<file path="src/rtl/cpu_paddle_ctrl_if.sv">
`default_nettype none
// ============================================================================
//  Module      : cpu_paddle_ctrl_if
//  Description : Bundle between the computer paddle controller and its
//                surroundings: play control, ball Y and human commands in,
//                paddle position, sampled target and motion flags out.
//  Revision    : 1.0  initial release
// ============================================================================
interface cpu_paddle_ctrl_if #(
  parameter int Y_W = 10
) ();

  logic           game_on;
  logic [1:0]     diff;
  logic [Y_W-1:0] ball_y;
  logic           human_up;
  logic           human_down;
  logic           wrap_en;
  logic [Y_W-1:0] position;
  logic [Y_W-1:0] target;
  logic           moving_up;
  logic           moving_down;

  // Game/physics side: drives the controls, observes the paddle
  modport master (
    output game_on, diff, ball_y, human_up, human_down, wrap_en,
    input  position, target, moving_up, moving_down
  );

  // Paddle controller side
  modport slave (
    input  game_on, diff, ball_y, human_up, human_down, wrap_en,
    output position, target, moving_up, moving_down
  );

endinterface
`default_nettype wire

</file>
<file path="src/rtl/cpu_paddle_ctrl.sv">
`default_nettype none
// ============================================================================
//  Module      : cpu_paddle_ctrl
//  Description : Computer-player paddle controller with integrated position
//                counter. Tracks a periodically sampled ball Y with a
//                deadband, or mirrors the human's up/down commands; step rate
//                and reaction interval depend on the latched difficulty.
//  Revision    : 1.0  initial release
// ============================================================================
module cpu_paddle_ctrl #(
  parameter int Y_W          = 10,
  parameter int POS_MIN      = 32,
  parameter int POS_MAX      = 447,
  parameter int POS_RESET    = 240,
  parameter int DEADBAND     = 2,
  parameter int TICK_W       = 20,
  parameter int TICKS_MIRROR = 20000,
  parameter int TICKS_EASY   = 80000,
  parameter int TICKS_MED    = 40000,
  parameter int TICKS_HARD   = 20000,
  parameter int REACT_W      = 24,
  parameter int REACT_EASY   = 2000000,
  parameter int REACT_MED    = 1000000,
  parameter int REACT_HARD   = 250000
) (
  input  logic              clk,
  input  logic              reset,
  cpu_paddle_ctrl_if.slave  bus
);

  localparam logic [Y_W-1:0] MIN_Y   = Y_W'(POS_MIN);
  localparam logic [Y_W-1:0] MAX_Y   = Y_W'(POS_MAX);
  localparam logic [Y_W-1:0] RESET_Y = Y_W'(POS_RESET);
  localparam logic [Y_W:0]   DB_EXT  = (Y_W+1)'(DEADBAND);
  localparam logic [1:0]     DIFF_MIRROR = 2'b00;
  localparam logic [1:0]     DIFF_EASY   = 2'b01;
  localparam logic [1:0]     DIFF_MED    = 2'b10;

  typedef enum logic [0:0] {
    ST_IDLE   = 1'b0,
    ST_ACTIVE = 1'b1
  } state_t;

  typedef enum logic [1:0] {
    DIR_NONE = 2'b00,
    DIR_UP   = 2'b01,
    DIR_DOWN = 2'b10
  } dir_t;

  state_t             state_q, state_d;
  logic [1:0]         diff_q, diff_d;
  logic [Y_W-1:0]     position_q, position_d;
  logic [Y_W-1:0]     target_q, target_d;
  logic [TICK_W-1:0]  tick_q, tick_d;
  logic [REACT_W-1:0] react_q, react_d;
  logic               moving_up_q, moving_up_d;
  logic               moving_down_q, moving_down_d;

  logic [TICK_W-1:0]  ticks_lim;
  logic [REACT_W-1:0] react_lim;
  logic               run;
  dir_t               dir_raw;
  dir_t               dir;
  dir_t               dir_prev;
  logic [TICK_W-1:0]  tick_eff;
  logic [Y_W-1:0]     pos_step;
  logic [Y_W:0]       pos_ext;
  logic [Y_W:0]       tgt_ext;

  // Terminal counts for the latched difficulty
  always_comb begin
    case (diff_q)
      DIFF_MIRROR: begin
        ticks_lim = TICK_W'(TICKS_MIRROR - 1);
        react_lim = '0;
      end
      DIFF_EASY: begin
        ticks_lim = TICK_W'(TICKS_EASY - 1);
        react_lim = REACT_W'(REACT_EASY - 1);
      end
      DIFF_MED: begin
        ticks_lim = TICK_W'(TICKS_MED - 1);
        react_lim = REACT_W'(REACT_MED - 1);
      end
      default: begin
        ticks_lim = TICK_W'(TICKS_HARD - 1);
        react_lim = REACT_W'(REACT_HARD - 1);
      end
    endcase
  end

  assign run      = (state_q == ST_ACTIVE) && bus.game_on;
  assign pos_ext  = {1'b0, position_q};
  assign tgt_ext  = {1'b0, target_q};
  // Last cycle's post-block direction is exactly what the flags hold
  assign dir_prev = dir_t'({moving_down_q, moving_up_q});

  // Requested direction, then limit blocking and the play gate
  always_comb begin
    dir_raw = DIR_NONE;
    if (diff_q == DIFF_MIRROR) begin
      if (bus.human_up && !bus.human_down) begin
        dir_raw = DIR_UP;
      end else if (bus.human_down && !bus.human_up) begin
        dir_raw = DIR_DOWN;
      end
    end else begin
      if ((tgt_ext + DB_EXT) < pos_ext) begin
        dir_raw = DIR_UP;
      end else if (tgt_ext > (pos_ext + DB_EXT)) begin
        dir_raw = DIR_DOWN;
      end
    end

    dir = dir_raw;
    if (!bus.wrap_en) begin
      if ((position_q == MIN_Y) && (dir_raw == DIR_UP)) begin
        dir = DIR_NONE;
      end
      if ((position_q == MAX_Y) && (dir_raw == DIR_DOWN)) begin
        dir = DIR_NONE;
      end
    end
    if (!run) begin
      dir = DIR_NONE;
    end
  end

  // A direction change restarts the count so this cycle counts as tick 0
  always_comb begin
    tick_eff = tick_q;
    if (dir != dir_prev) begin
      tick_eff = '0;
    end
  end

  // Position after one step: out-of-range snaps to the nearer limit first
  always_comb begin
    pos_step = position_q;
    if (position_q < MIN_Y) begin
      pos_step = MIN_Y;
    end else if (position_q > MAX_Y) begin
      pos_step = MAX_Y;
    end else if (dir == DIR_UP) begin
      pos_step = (position_q == MIN_Y) ? MAX_Y : (position_q - Y_W'(1));
    end else if (dir == DIR_DOWN) begin
      pos_step = (position_q == MAX_Y) ? MIN_Y : (position_q + Y_W'(1));
    end
  end

  // Next-state logic: FSM, counters, sampler, position and flags
  always_comb begin
    state_d       = state_q;
    diff_d        = bus.game_on ? diff_q : bus.diff;
    position_d    = position_q;
    target_d      = target_q;
    tick_d        = tick_q;
    react_d       = react_q;
    moving_up_d   = 1'b0;
    moving_down_d = 1'b0;

    case (state_q)
      ST_IDLE: begin
        tick_d  = '0;
        react_d = '0;
        if (bus.game_on) begin
          state_d  = ST_ACTIVE;
          target_d = bus.ball_y;
        end
      end
      default: begin
        if (!bus.game_on) begin
          state_d = ST_IDLE;
          tick_d  = '0;
          react_d = '0;
        end else begin
          moving_up_d   = (dir == DIR_UP);
          moving_down_d = (dir == DIR_DOWN);

          if (dir == DIR_NONE) begin
            tick_d = '0;
          end else if (tick_eff == ticks_lim) begin
            tick_d     = '0;
            position_d = pos_step;
          end else begin
            tick_d = tick_eff + TICK_W'(1);
          end

          // dir above already used the old target, so a coincident sample
          // and step behave as if the sample came afterwards
          if (diff_q == DIFF_MIRROR) begin
            target_d = bus.ball_y;
            react_d  = '0;
          end else if (react_q == react_lim) begin
            target_d = bus.ball_y;
            react_d  = '0;
          end else begin
            react_d = react_q + REACT_W'(1);
          end
        end
      end
    endcase
  end

  // State register with synchronous reset
  always_ff @(posedge clk) begin
    if (reset) begin
      state_q       <= ST_IDLE;
      diff_q        <= DIFF_EASY;
      position_q    <= RESET_Y;
      target_q      <= RESET_Y;
      tick_q        <= '0;
      react_q       <= '0;
      moving_up_q   <= 1'b0;
      moving_down_q <= 1'b0;
    end else begin
      state_q       <= state_d;
      diff_q        <= diff_d;
      position_q    <= position_d;
      target_q      <= target_d;
      tick_q        <= tick_d;
      react_q       <= react_d;
      moving_up_q   <= moving_up_d;
      moving_down_q <= moving_down_d;
    end
  end

  assign bus.position    = position_q;
  assign bus.target      = target_q;
  assign bus.moving_up   = moving_up_q;
  assign bus.moving_down = moving_down_q;

endmodule
`default_nettype wire

</file>
<file path="src/flat_wrapper.sv">
// flat-port wrapper written by rule: the top's interface ports become plain ports
module cpu_paddle_ctrl_flat 
#(
  parameter int Y_W          = 10,
  parameter int POS_MIN      = 32,
  parameter int POS_MAX      = 447,
  parameter int POS_RESET    = 240,
  parameter int DEADBAND     = 2,
  parameter int TICK_W       = 20,
  parameter int TICKS_MIRROR = 20000,
  parameter int TICKS_EASY   = 80000,
  parameter int TICKS_MED    = 40000,
  parameter int TICKS_HARD   = 20000,
  parameter int REACT_W      = 24,
  parameter int REACT_EASY   = 2000000,
  parameter int REACT_MED    = 1000000,
  parameter int REACT_HARD   = 250000
)
  (clk, reset, bus_game_on, bus_diff, bus_ball_y, bus_human_up, bus_human_down, bus_wrap_en, bus_position, bus_target, bus_moving_up, bus_moving_down);
  cpu_paddle_ctrl_if #(.Y_W(Y_W)) bus_i ();
  input  logic clk;
  input  logic reset;
  input wire logic [$bits(bus_i.game_on)-1:0] bus_game_on;
  input wire logic [$bits(bus_i.diff)-1:0] bus_diff;
  input wire logic [$bits(bus_i.ball_y)-1:0] bus_ball_y;
  input wire logic [$bits(bus_i.human_up)-1:0] bus_human_up;
  input wire logic [$bits(bus_i.human_down)-1:0] bus_human_down;
  input wire logic [$bits(bus_i.wrap_en)-1:0] bus_wrap_en;
  output wire logic [$bits(bus_i.position)-1:0] bus_position;
  output wire logic [$bits(bus_i.target)-1:0] bus_target;
  output wire logic [$bits(bus_i.moving_up)-1:0] bus_moving_up;
  output wire logic [$bits(bus_i.moving_down)-1:0] bus_moving_down;
  assign bus_i.game_on = bus_game_on;
  assign bus_i.diff = bus_diff;
  assign bus_i.ball_y = bus_ball_y;
  assign bus_i.human_up = bus_human_up;
  assign bus_i.human_down = bus_human_down;
  assign bus_i.wrap_en = bus_wrap_en;
  assign bus_position = bus_i.position;
  assign bus_target = bus_i.target;
  assign bus_moving_up = bus_i.moving_up;
  assign bus_moving_down = bus_i.moving_down;
  cpu_paddle_ctrl #(.Y_W(Y_W), .POS_MIN(POS_MIN), .POS_MAX(POS_MAX), .POS_RESET(POS_RESET), .DEADBAND(DEADBAND), .TICK_W(TICK_W), .TICKS_MIRROR(TICKS_MIRROR), .TICKS_EASY(TICKS_EASY), .TICKS_MED(TICKS_MED), .TICKS_HARD(TICKS_HARD), .REACT_W(REACT_W), .REACT_EASY(REACT_EASY), .REACT_MED(REACT_MED), .REACT_HARD(REACT_HARD)) u_core (.clk(clk), .reset(reset), .bus(bus_i));
endmodule
</file>
<file path="config.mk">
export PLATFORM = asap7
export DESIGN_NAME = cpu_paddle_ctrl_flat
export DESIGN_NICKNAME = d
export VERILOG_FILES = /design/src/rtl/cpu_paddle_ctrl_if.sv /design/src/rtl/cpu_paddle_ctrl.sv /design/src/flat_wrapper.sv
export SDC_FILE = /design/constraint.sdc
export NUM_CORES = 1
export LEC_CHECK = 0
export BUFFER_PORTS_ARGS = -buffer_cell BUFx2_ASAP7_75t_R
export CELL_PAD_IN_SITES_DETAIL_PLACEMENT = 1
export CELL_PAD_IN_SITES_GLOBAL_PLACEMENT = 1
export CORE_MARGIN = 1
export CORE_UTILIZATION = 40
export CORNER = BC
export DETAILED_ROUTE_END_ITERATION = 10
export HOLD_SLACK_MARGIN = 8.0
export PLACE_DENSITY_LB_ADDON = 0.1
export SYNTH_ARGS = -nofsm -noshare
export SYNTH_HDL_FRONTEND = slang
export SYNTH_SLANG_ARGS = --single-unit
</file>
<file path="constraint.sdc">
# times in ps, capacitances in fF
create_clock -name clk -period 470 [get_ports clk]
set_clock_uncertainty 20 [all_clocks]
set_input_delay 47 -clock clk [delete_from_list [all_inputs] [get_ports clk]]
set_output_delay 47 -clock clk [all_outputs]
set_load 5 [all_outputs]
</file>
==> out/results.md, run 1 <==
| Quantity | Reported |
| --- | --- |
| Status | complete, no violations |
| Starting density of the core | 40.5% |
| Final core occ | 45.0% |
| Mean post-synth cell area | 0.121 um^2 |
| Share of synthesized cell area in full adder, half adder and majority cells | 0.576% |
| Largest family of logic cells by synthesized area | simple AND/OR/NAND/NOR gates |
| Least-Margin Pin Slew | 108 ps |
| Clock tree from TritonCTS | built |
| Post-place instance area | 72.4 um^2 |
| Worst IR drop on VDD | 1.70 mV |
| Number of I/O port buffers | 38 |
| Diodes inserted | 0 |
| Power per cell area | 6000 nW/um^2 |
| Vias in the first global route | 5193 |
| Wire length of the first global-routing pass | 2540 um |
| RD Place Congestion | 0.551 |
| Yosys warns | 1 |
| Leak | 0.0497 uW |
| Unrepaired setup endpoints after global routing | false |
| Clock buffer depth | 2 |
| Total wirelength of the detailed-routed design | 1590 um |
| Total count of max-transition violations in the final report | 0 |
| Violation count after the first detailed-routing iteration | 130 |
| Synthesized netlist net count | 585 |
| Simple-gate portion of the synthesized area | 32.2% |
| Sort of element at the end of the critical path | register |
| Mean number of vias per cell | 7.50 |
| Post-synthesis async set-or-reset flop share | 0% |
| Total number of placement rows | 48 |
| Post-route antenna net violation count | 0 |
| Detailed-router iteration count before antenna repair | 3 |
| Total global routing overflow | 0 |
| Xor/xnor share of the synthesized area | 7.51% |
| Accumulated negative setup slack | 0 ps |
| Routed len/inst | 2.22 um |
| Data arrival time of the worst path | 437 ps |
| Vert. Die Dim | 15.1 um |
| Crit-path max FO | 16 |
| Classification of the worst-slack hold path | primary input to register |
| Fraction of the yosys area taken by sequential cells | 29.0% |
| Maximum clock frequency | 2.40 GHz |
| Commonest cells after routing, fill and taps aside | DFFHQNx1, BUFx2, AND3x1, INVx1, NAND2x1 |
| Post-synthesis sequential element count | 68 |
| Setup CP Type | register to register |
| Final standard cell area without fillers | 75.9 um^2 |
| Flop2flop setup slack | 53 ps |
| Clock Latency Late Sink | 49 ps |
| Post-cts gate resize count | 0 |
| Final setup vio count | 0 |
| Clock root buffer | BUFx4 |
| Post-CTS setup repair buffer count | 0 |
| Tot GR Track Use | 8.65% |
| H-tree lvl count | 3 |
| Cell count after synthesis | 567 |
| Area growth syn-to-layout | 11.0% |
| Kind of launch point of the worst setup path | register |
| Summed instance area of the synthesized netlist | 68.4 um^2 |
| Die area | 227 um^2 |
| # Max-Cap Violations | 0 |
| Residual DRC count | 0 |
| Core Area | 169 um^2 |
| Number of unique standard cell types used by synthesis | 40 |
| Most common cell after layout, fill and taps aside | DFFHQNx1 |
| X dimension of the die | 15.1 um |
| Number of nets at the end of the flow | 632 |
| Total via count after detailed routing | 5361 |
| Sum of net half-perimeters after detailed placement | 1190 um |
| Final critical-path share of the clock period | 88.8% |
| Post-layout min period | 417 ps |
| Complex-gate fraction of the synthesized area | 23.2% |
| Required arrival time at the worst endpoint | 490 ps |
| Clk slew on worst S/H paths | 20 ps |
| Clock sink count | 68 |
| Largest net degree at the start of global routing | 20 |
| Number of buffers created by CTS | 9 |
| Primary FF master, synth | DFFHQNx1 |
| Final Hold Fails | 0 |
| Layout cell share with drive strength beyond 1 | 35.9% |
| Tightest slew margin relative to the limit | 66.2% |
| Top Ports | 40 |
[kinds of logic after synthesis]
kind of cell	Yosys count
AOI/OAI and AO/OA	140
xor gates and xnor gates	32
adders and majority gates	3
buffers and inverters	86
DFF	68
other	1
and+or+nand+nor	237
[final timing paths]
| check | startpoint | endpoint | cells past startpoint |
|---|---|---|---|
| max | u_core.bus.target[5] | u_core.bus.position[2] | 12 |
| min | reset | u_core.bus.position[8] | 3 |
| max reg2reg | u_core.bus.target[5] | u_core.bus.position[2] | 12 |
| min reg2reg | u_core.tick_q[2] | u_core.tick_q[2] | 2 |
[cells in the mapped netlist (12+ instances only)]
cell type,instances,area (um^2)
AND2x2,17,1.49
AND3x1,50,4.37
AO21x1,40,3.50
BUFx2,33,2.41
DFFHQNx1,68,19.8
INVx1,46,2.01
NAND2x1,44,3.85
NOR2x1,15,1.31
OA211x2,22,2.57
OA21x2,22,2.25
OAI21x1,18,2.10
OR2x2,26,2.27
OR3x1,35,3.06
OR4x1,18,1.84
OR5x1,12,1.40
XNOR2x2,17,2.73
XOR2x2,15,2.41
[worst max-delay path, cell delays in order, from the launching register on]
cell and delay (ps):
DFFHQNx1 57, OR5x1 52, OR2x2 30, OR4x1 27, AND5x1 22, AND3x1 17, AO221x1 24, OR4x1 32
AOI21x1 12, AND3x1 57, BUFx3 27, OAI21x1 9, AOI21x1 9
[where the power goes]
group          total [uW]  internal (uW)  switching [uW]
clock                 158           58.0             100
combinational        71.6           35.0            36.5
sequential            226            220            5.74
[per-stage QoR]
stage | instances | hold slack (ps) | setup slack (ps) | total power [uW]
2_1_floorplan | 567 | 24.1 | 71.8 | 291
3_3_place_gp | 679 | 25.0 | 55.6 | 302
3_5_place_dp | 679 | 26.0 | 52.9 | 303
4_1_cts | 714 | 8.47 | 57.4 | 459
5_1_grt | 715 | 13.5 | 43.5 | 468
6_report | 715 | 13.2 | 52.8 | 455
[registers in the layout (all words and copies together) (netlist names)]
signal                  cells
u_core.react_q             24
u_core.tick_q              20
u_core.bus.target          10
u_core.bus.position         9
u_core.diff_q               2
u_core.bus.moving_down      1
u_core.bus.moving_up        1
u_core.state_q              1
[final cells by class]
type | count | area, um^2
fill | 1149 | 92.7
multi-input combinational | 412 | 43.4
sequential | 68 | 19.8
timing repair buffer | 76 | 5.80
tap | 96 | 2.80
inverter | 46 | 2.01
clock inverter | 7 | 1.12
clock buffer | 9 | 0.919
tie | 1 | 0.0437
[per-layer routing]
layer  wire length [um]  vias up  track usage (%)
M1                    -     2118                -
M2                  714     3000             21.3
M5                   24        0             1.83
M7                    0        -                0
M4                   97       27             2.23
M6                    0        0                0
M3                  753      216             16.6
[what timing repair did]
item	in CTS	in global routing
endpoints found under the setup margin	0	0
endpoints found under the hold margin	17	1
hold buffers	19	1
No activity file was read; power rests on OpenSTA's default activity.
==> inputs of run 2 (changes only) <==
--- a/config.mk
+++ b/config.mk
@@ -5,6 +5,7 @@
 export SDC_FILE = /design/constraint.sdc
 export NUM_CORES = 1
 export LEC_CHECK = 0
+export ABC_AREA = 1
 export BUFFER_PORTS_ARGS = -buffer_cell BUFx2_ASAP7_75t_R
 export CELL_PAD_IN_SITES_DETAIL_PLACEMENT = 1
 export CELL_PAD_IN_SITES_GLOBAL_PLACEMENT = 1
==> constraint.sdc (replaced) <==
# times in ps, capacitances in fF
create_clock -name clk -period 470 [get_ports clk]
set_clock_uncertainty 20 [all_clocks]
set_input_delay 23.5 -clock clk [delete_from_list [all_inputs] [get_ports clk]]
set_output_delay 23.5 -clock clk [all_outputs]
set_load 5 [all_outputs]
==> out/results.md, run 2 <==
| Quantity | Reported | vs previous |
| --- | --- | --- |
| Clk slew on worst S/H paths | 22 ps | was 20 ps |
| Routed len/inst | 1.98 um | was 2.22 um |
| Total count of max-transition violations in the final report | 0 | unchanged |
| Primary FF master, synth | DFFHQNx1 | unchanged |
| Count leader, synth | INVx1 | was DFFHQNx1 |
| Combinational share of power | 21.6% | was 15.7% |
| Sort of element at the end of the critical path | register | unchanged |
| Diodes inserted | 0 | unchanged |
| Summed instance area of the synthesized netlist | 83.8 um^2 | was 68.4 um^2 |
| Most common cell after layout, fill and taps aside | INVx1 | was DFFHQNx1 |
| Cell types occupying the most area after synthesis | DFFHQNx1, NAND2x1, NOR2x1 | was DFFHQNx1, AND3x1, NAND2x1 |
| Post-layout min period | 452 ps | was 417 ps |
| Fraction of post-synthesis cell area in the top cell type by area | 23.7% | was 29.0% |
| Core Area | 206 um^2 | was 169 um^2 |
| Synthesized netlist net count | 750 | was 585 |
| Yosys warns | 1 | unchanged |
| Most numerous cell types in the synthesized netlist | INVx1, NAND2x1, NOR2x1 | was DFFHQNx1, AND3x1, INVx1 |
| Violation count after the first detailed-routing iteration | 78 | was 130 |
| Register with the most flip-flops | u_core.react_q | unchanged |
| Detailed-router iteration count before antenna repair | 4 | was 3 |
| Area growth syn-to-layout | 13.7% | was 11.0% |
| Data arrival time of the worst path | 469 ps | was 437 ps |
| Tot GR Track Use | 8.72% | was 8.65% |
| Number of I/O port buffers | 38 | unchanged |
| # Max-Cap Violations | 0 | unchanged |
| Number of nets at the end of the flow | 849 | was 632 |
| Total via count after detailed routing | 6224 | was 5361 |
| Clock sink count | 68 | unchanged |
| Post-synthesis async set-or-reset flop share | 0% | unchanged |
| Sum of net half-perimeters after detailed placement | 1480 um | was 1190 um |
| Post-route antenna net violation count | 0 | unchanged |
| Number of unique standard cell types used by synthesis | 37 | was 40 |
| Total number of placement rows | 53 | was 48 |
| Maximum clock frequency | 2.21 GHz | was 2.40 GHz |
| Kind of launch point of the worst setup path | register | unchanged |
| Leak | 0.0616 uW | was 0.0497 uW |
| Total global routing overflow | 0 | unchanged |
| Power per cell area | 5530 nW/um^2 | was 6000 nW/um^2 |
| Largest net degree at the start of global routing | 25 | was 20 |
| Fraction of power consumed by sequential logic | 42.7% | was 49.6% |
| Max FFs per register | 24 | unchanged |
| Mean post-synth cell area | 0.115 um^2 | was 0.121 um^2 |
| Mean number of vias per cell | 6.61 | was 7.50 |
| Final critical-path share of the clock period | 96.2% | was 88.8% |
| Total chip power | 527 uW | was 455 uW |
| X dimension of the die | 16.5 um | was 15.1 um |
| RD Place Congestion | 0.588 | was 0.551 |
| Die area | 271 um^2 | was 227 um^2 |
| Net switching component of the power | 175 uW | was 142 uW |
| Top Ports | 40 | unchanged |
| Post-place instance area | 88.9 um^2 | was 72.4 um^2 |
| Clock tree from TritonCTS | built | unchanged |
| Clock Latency Late Sink | 50 ps | was 49 ps |
| Final setup vio count | 0 | unchanged |
| Clock buffer depth | 2 | unchanged |
| Fin cells | 942 | was 715 |
| Clock root buffer | BUFx4 | unchanged |
| Reg-to-Reg Start | u_core.bus.target[3] | was u_core.bus.target[5] |
| Unrepaired setup endpoints after global routing | false | unchanged |
| Switching power share of the total | 33.2% | was 31.2% |
| Total wirelength of the detailed-routed design | 1870 um | was 1590 um |
| Accumulated negative setup slack | 0 ps | unchanged |
| Fraction of the yosys area taken by sequential cells | 23.7% | was 29.0% |
| Crit-path max FO | 20 | was 16 |
| Cell count after synthesis | 732 | was 567 |
| Origin of the worst setup path | u_core.bus.target[3] | was u_core.bus.target[5] |
| Min-delay src | bus_ball_y[2] | was reset |
| Proportion of power drawn by the clock network | 35.7% | was 34.7% |
| H-tree lvl count | 3 | unchanged |
| Vias in the first global route | 6124 | was 5193 |
| Worst IR drop on VDD | 2.09 mV | was 1.70 mV |
| Vert. Die Dim | 16.5 um | was 15.1 um |
| Residual DRC count | 0 | unchanged |
| Least-Margin Pin Slew | 128 ps | was 108 ps |
| Leading area contributor after synthesis | DFFHQNx1 | unchanged |
| Final Hold Fails | 0 | unchanged |
| Status | complete, no violations | unchanged |
| Setup CP Type | register to register | unchanged |
| Post-synthesis sequential element count | 68 | unchanged |
| Wire length of the first global-routing pass | 2980 um | was 2540 um |
| Required arrival time at the worst endpoint | 487 ps | was 490 ps |
| Number of buffers created by CTS | 9 | unchanged |
| Classification of the worst-slack hold path | primary input to register | unchanged |
| Layout cell share with drive strength beyond 1 | 30.6% | was 35.9% |
| Starting density of the core | 40.6% | was 40.5% |
| Commonest cells after routing, fill and taps aside | INVx1, BUFx2, NAND2x1, NOR2x1, DFFHQNx1 | was DFFHQNx1, BUFx2, AND3x1, INVx1, NAND2x1 |
| Internal power | 352 uW | was 313 uW |
| Post-CTS setup repair buffer count | 0 | unchanged |
| Final standard cell area without fillers | 95.3 um^2 | was 75.9 um^2 |
| Cells after DPL | 869 | was 679 |
| Tightest slew margin relative to the limit | 59.9% | was 66.2% |
[run 2: worst max-delay path, stage by stage (launching register included)]
cell and delay, ps:
DFFHQNx1 51, NOR2x1 26, NAND2x2 25, NOR2x2 19, NAND2x2 16, NAND3x2 11
INVx2 9, NOR2x1 10, NAND2x1 14, OAI21x1 10, AOI21x1 24, NAND2x2 10
XOR2x2 26, OAI21x1 9, BUFx6f 22, NOR2x2 16, XOR2x2 29, NAND2x2 9
NOR3x2 24, BUFx3 25, NAND3x1 9, AOI21x1 10
[run 2: power groups by stage]
stage / Clock [uW] / Combinational (uW) / Sequential (uW)
6_report: 188 / 114 / 225
5_1_grt: 199 / 119 / 225
4_1_cts: 192 / 114 / 225
3_5_place_dp: 0 / 103 / 234
3_3_place_gp: 0 / 102 / 234
2_1_floorplan: 0 / 90.4 / 232
[run 2: what timing repair did]
item | in CTS | in global routing
setup endpoints to repair | 0 | 15
resized for setup | 0 | 5
endpoints found under the hold margin | 22 | 0
hold buffers | 57 | 0
[run 2: logic make-up after synthesis]
| logic type | Yosys count | share of synthesized area [%] |
|---|---|---|
| flip-flops | 68 | 23.7 |
| AND/OR/NAND/NOR | 338 | 41.4 |
| adder cells (fa/ha/maj) | 1 | 0.157 |
| XOR/XNOR | 27 | 5.18 |
| AO/OA/AOI/OAI | 157 | 20.3 |
| buffers and inverters | 140 | 9.25 |
| other | 1 | 0.0522 |
[run 2: area by class of cell]
type / instances / area [um^2]
Multi-Input combinational cell: 523 / 56.2
Fill cell: 1466 / 111
Sequential cell: 68 / 19.9
Tie cell: 1 / 0.0437
Tap cell: 106 / 3.09
Clock inverter: 6 / 0.846
Clock buffer: 10 / 1.36
Timing Repair Buffer: 114 / 8.70
Inverter: 114 / 5.21
[run 2: metal layers]
layer	GRT usage (%)	wire, um
M7	0	0
M6	0	0
M5	1.69	36
M4	2.32	107
M3	17.0	872
M2	21.3	850
[run 2: worst paths after layout]
path / slack, ps / cells past startpoint / endpoint
worst max-delay path: 18 / 21 / u_core.bus.position[0]
worst min-delay path: 15 / 6 / u_core.bus.target[2]
worst max register to register: 18 / 21 / u_core.bus.position[0]
worst min register to register: 26 / 2 / u_core.react_q[1]
[run 2: through the flow]
step | worst slack [ps] | utilization (%) | hold WS (ps)
after CTS | 4.97 | 46.2 | 11.7
after global routing | 0.430 | 46.2 | 12.7
after floorplan | 57.6 | - | 7.08
after detailed placement | 9.98 | 43.1 | 20.9
after global placement | 14.2 | 43.1 | 20.6
final | 18.0 | 46.2 | 15.1
==> inputs of run 3 (changes only) <==
--- a/config.mk
+++ b/config.mk
@@ -12,6 +12,7 @@
 export CORE_MARGIN = 1
 export CORE_UTILIZATION = 40
 export CORNER = BC
+export CTS_BUF_LIST = BUFx4_ASAP7_75t_R
 export DETAILED_ROUTE_END_ITERATION = 10
 export HOLD_SLACK_MARGIN = 8.0
 export PLACE_DENSITY_LB_ADDON = 0.1
==> constraint.sdc (replaced) <==
# times in ps, capacitances in fF
create_clock -name clk -period 390 [get_ports clk]
set_clock_uncertainty 20 [all_clocks]
set_input_delay 19.5 -clock clk [delete_from_list [all_inputs] [get_ports clk]]
set_output_delay 19.5 -clock clk [all_outputs]
set_load 5 [all_outputs]
==> out/results.md, run 3 (same netlist as run 2, synthesis figures left out) <==
| Quantity | Reported | vs previous |
| --- | --- | --- |
| Status | complete, but fails checks | was complete, no violations |
| Violated checks | negative setup slack |  |
| Vert. Die Dim | 16.5 um | unchanged |
| Total wirelength of the detailed-routed design | 2100 um | was 1870 um |
| Wire length of the first global-routing pass | 3350 um | was 2980 um |
| Residual DRC count | 0 | unchanged |
| Endpoint of the most critical register-to-register path | u_core.tick_q[18] | was u_core.bus.position[0] |
| Clk slew on worst S/H paths | 21 ps | was 22 ps |
| X dimension of the die | 16.5 um | unchanged |
| Final critical-path share of the clock period | 105% | was 96.2% |
| Routed wire length on M4 | 117 um | was 107 um |
| Number of I/O port buffers | 38 | unchanged |
| Total global routing overflow | 0 | unchanged |
| Total number of placement rows | 53 | unchanged |
| Mean number of vias per cell | 6.41 | was 6.61 |
| Origin of the worst setup path | u_core.bus.target[3] | unchanged |
| Number of buffers created by CTS | 9 | unchanged |
| Clock Latency Late Sink | 51 ps | was 50 ps |
| Critical path's top delay family | simple AND/OR/NAND/NOR gates | unchanged |
| Violation count after the first detailed-routing iteration | 104 | was 78 |
| Tot GR Track Use | 9.79% | was 8.72% |
| Top Ports | 40 | unchanged |
| R2R cell count | 21 | unchanged |
| Area growth syn-to-layout | 29.8% | was 13.7% |
| Number of nets at the end of the flow | 985 | was 849 |
| Data arrival time of the worst path | 428 ps | was 469 ps |
| Detailed-router iteration count before antenna repair | 4 | unchanged |
| Most used cell, CP | AOI21x1 | was NAND2x2 |
| Final setup vio count | 27 | was 0 |
| M3 WL | 1020 um | was 872 um |
| Clock tree from TritonCTS | built | unchanged |
| Final core occ | 52.7% | was 46.2% |
| Worst IR drop on VDD | 1.63 mV | was 2.09 mV |
| Largest net degree at the start of global routing | 25 | unchanged |
| Tightest slew margin relative to the limit | 59.3% | was 59.9% |
| Post-route antenna net violation count | 0 | unchanged |
| RD Place Congestion | 0.614 | was 0.588 |
| Critical-path cell list | NOR2x1 > NAND2x2 > NOR2x2 > NAND2x1 > AOI21x1 > INVx2 > AOI21x1 > OAI21x1 > AOI21x1 > NAND2x2 > XOR2x2 > OAI21x1 > BUFx6f > BUFx3 > NOR2x1 > AND4x1 > NAND2x1 > NOR2x1 > BUFx3 > NAND3x1 > AOI21x1 | was NOR2x1 > NAND2x2 > NOR2x2 > NAND2x2 > NAND3x2 > INVx2 > NOR2x1 > NAND2x1 > OAI21x1 > AOI21x1 > NAND2x2 > XOR2x2 > OAI21x1 > BUFx6f > NOR2x2 > XOR2x2 > NAND2x2 > NOR3x2 > BUFx3 > NAND3x1 > AOI21x1 |
| Total chip power | 617 uW | was 527 uW |
| Critical Path End | u_core.tick_q[18] | was u_core.bus.position[0] |
| Cells after DPL | 974 | was 869 |
| Crit-path max FO | 7 | was 20 |
| Setup CP Type | register to register | unchanged |
| Die area | 271 um^2 | unchanged |
| Total via count after detailed routing | 6909 | was 6224 |
| Kind of launch point of the worst setup path | register | unchanged |
| Unrepaired setup endpoints after global routing | true | was false |
| Fin cells | 1078 | was 942 |
| Required arrival time at the worst endpoint | 410 ps | was 487 ps |
| Classification of the worst-slack hold path | primary input to register | unchanged |
| Leak | 0.0799 uW | was 0.0616 uW |
| Maximum cell stage delay along the critical path | 43 ps | was 51 ps |
| Reg-to-Reg Start | u_core.bus.target[3] | unchanged |
| Sum of net half-perimeters after detailed placement | 1640 um | was 1480 um |
| Register with the most flip-flops | u_core.react_q | unchanged |
| Least-Margin Pin Slew | 130 ps | was 128 ps |
| Commonest cells after routing, fill and taps aside | BUFx3, INVx1, BUFx2, NAND2x1, NOR2x1 | was INVx1, BUFx2, NAND2x1, NOR2x1, DFFHQNx1 |
| Power per cell area | 5670 nW/um^2 | was 5530 nW/um^2 |
| Clock root buffer | BUFx4 | unchanged |
| Worst path depth | 21 | unchanged |
| M2 wire length | 929 um | was 850 um |
| Cell with the biggest individual delay on the critical path | DFFHQNx1 | unchanged |
| Post-layout min period | 408 ps | was 452 ps |
| # Max-Cap Violations | 0 | unchanged |
| Sort of element at the end of the critical path | register | unchanged |
| Layout cell share with drive strength beyond 1 | 41.8% | was 30.6% |
| H-tree lvl count | 3 | unchanged |
| Filler Cells Inserted | 1540 | was 1466 |
| Starting density of the core | 40.6% | unchanged |
| Total count of max-transition violations in the final report | 0 | unchanged |
| Core Area | 206 um^2 | unchanged |
| Clock buffer depth | 2 | unchanged |
| Max FFs per register | 24 | unchanged |
| Final Hold Fails | 0 | unchanged |
| Worst setup margin | -17.7 ps | was 18.0 ps |
| Most common cell after layout, fill and taps aside | BUFx3 | was INVx1 |
| Maximum clock frequency | 2.45 GHz | was 2.21 GHz |
| Vias in the first global route | 6744 | was 6124 |
| Clock sink count | 68 | unchanged |
| Crit path buffers/inverters | 4 | was 3 |
| Routed len/inst | 1.95 um | was 1.98 um |
| Diodes inserted | 0 | unchanged |
| Flop2flop setup slack | -18 ps | was 18 ps |
-- run 3: changes by cell type in the layout (fill, tap and decap cells not counted), moves of 3 or more --
cell and change:
BUFx2 +3, BUFx3 +116, BUFx6f +15, NAND2x1 -3, NAND2x2 +3, NAND3x1 -3, NAND3x2 +3, NOR2x1 -6
NOR2x2 +6
-- run 3: how the worst min path moves through the flow --
stage | startpoint | end | slack, ps | cells after the start
global route | bus_ball_y[9] | u_core.bus.target[9] | 10 | 6
global placement | bus_ball_y[8] | u_core.bus.target[8] | 17 | 2
detailed placement | bus_ball_y[3] | u_core.bus.target[3] | 17 | 2
CTS | bus_ball_y[2] | u_core.bus.target[2] | 8 | 6
finish | bus_ball_y[9] | u_core.bus.target[9] | 12 | 6
floorplan | bus_game_on | u_core.diff_q[0] | 3 | 1
-- run 3: power breakdown --
| group | switching (uW) | internal, uW | total (uW) | leakage [uW] |
|---|---|---|---|---|
| registers | 3.39 | 266 | 269 | 0.0111 |
| clock network | 118 | 67.4 | 186 | 0.00115 |
| logic | 88.7 | 73.3 | 162 | 0.0676 |
| total | 211 | 407 | 617 | 0.0799 |
-- run 3: final cells by class --
cell class / instances / area, um^2 / area share [%]
Timing Repair Buffer: 249 / 21.4 / 19.6
Tie cell: 1 / 0.0437 / 0.0402
Clock inverter: 7 / 0.831 / 0.764
Clock buffer: 9 / 0.919 / 0.844
Inverter: 114 / 5.28 / 4.85
Timing Repair inverter: 1 / 0.117 / 0.107
Sequential cell: 68 / 19.9 / 18.3
Multi-Input combinational cell: 523 / 57.2 / 52.6
Tap cell: 106 / 3.09 / 2.84
-- run 3: metrics by stage --
step	setup WS [ps]	hold slack, ps	instance area [um^2]	TNS, ps
6_report	-17.7	12.2	109	-380
5_1_grt	-31.4	10.2	109	-777
4_1_cts	-16.5	8.45	107	-365
3_5_place_dp	-31.3	17.0	99.1	-682
3_3_place_gp	-22.8	16.6	99.1	-477
2_1_floorplan	-14.9	3.08	84.2	-314
-- run 3: per-layer routing --
| metal | global-route usage [%] | part of all wire (%) | up-vias |
|---|---|---|---|
| M7 | 0 | 0 | - |
| M6 | 0 | 0 | 0 |
| M5 | 1.80 | 1.9 | 0 |
| M4 | 2.12 | 5.6 | 36 |
| M3 | 19.5 | 48 | 249 |
| M2 | 24.0 | 44 | 3798 |
| M1 | - | - | 2826 |
-- run 3: repair_timing --
action / 4_1_cts / 5_1_grt
gates cloned: 1 / 0
setup buffers: 15 / 12
resized for setup: 21 / 4
endpoints found under the setup margin: 28 / 31
pin swaps: 19 / 15
endpoints found under the hold margin: 22 / 1
hold buffers: 59 / 1
-- run 3: worst min-delay path, delay by kind of cell --
kind	cells	cell delay, ps
AOI/OAI and AO/OA	1	15
buffers and inverters	5	59
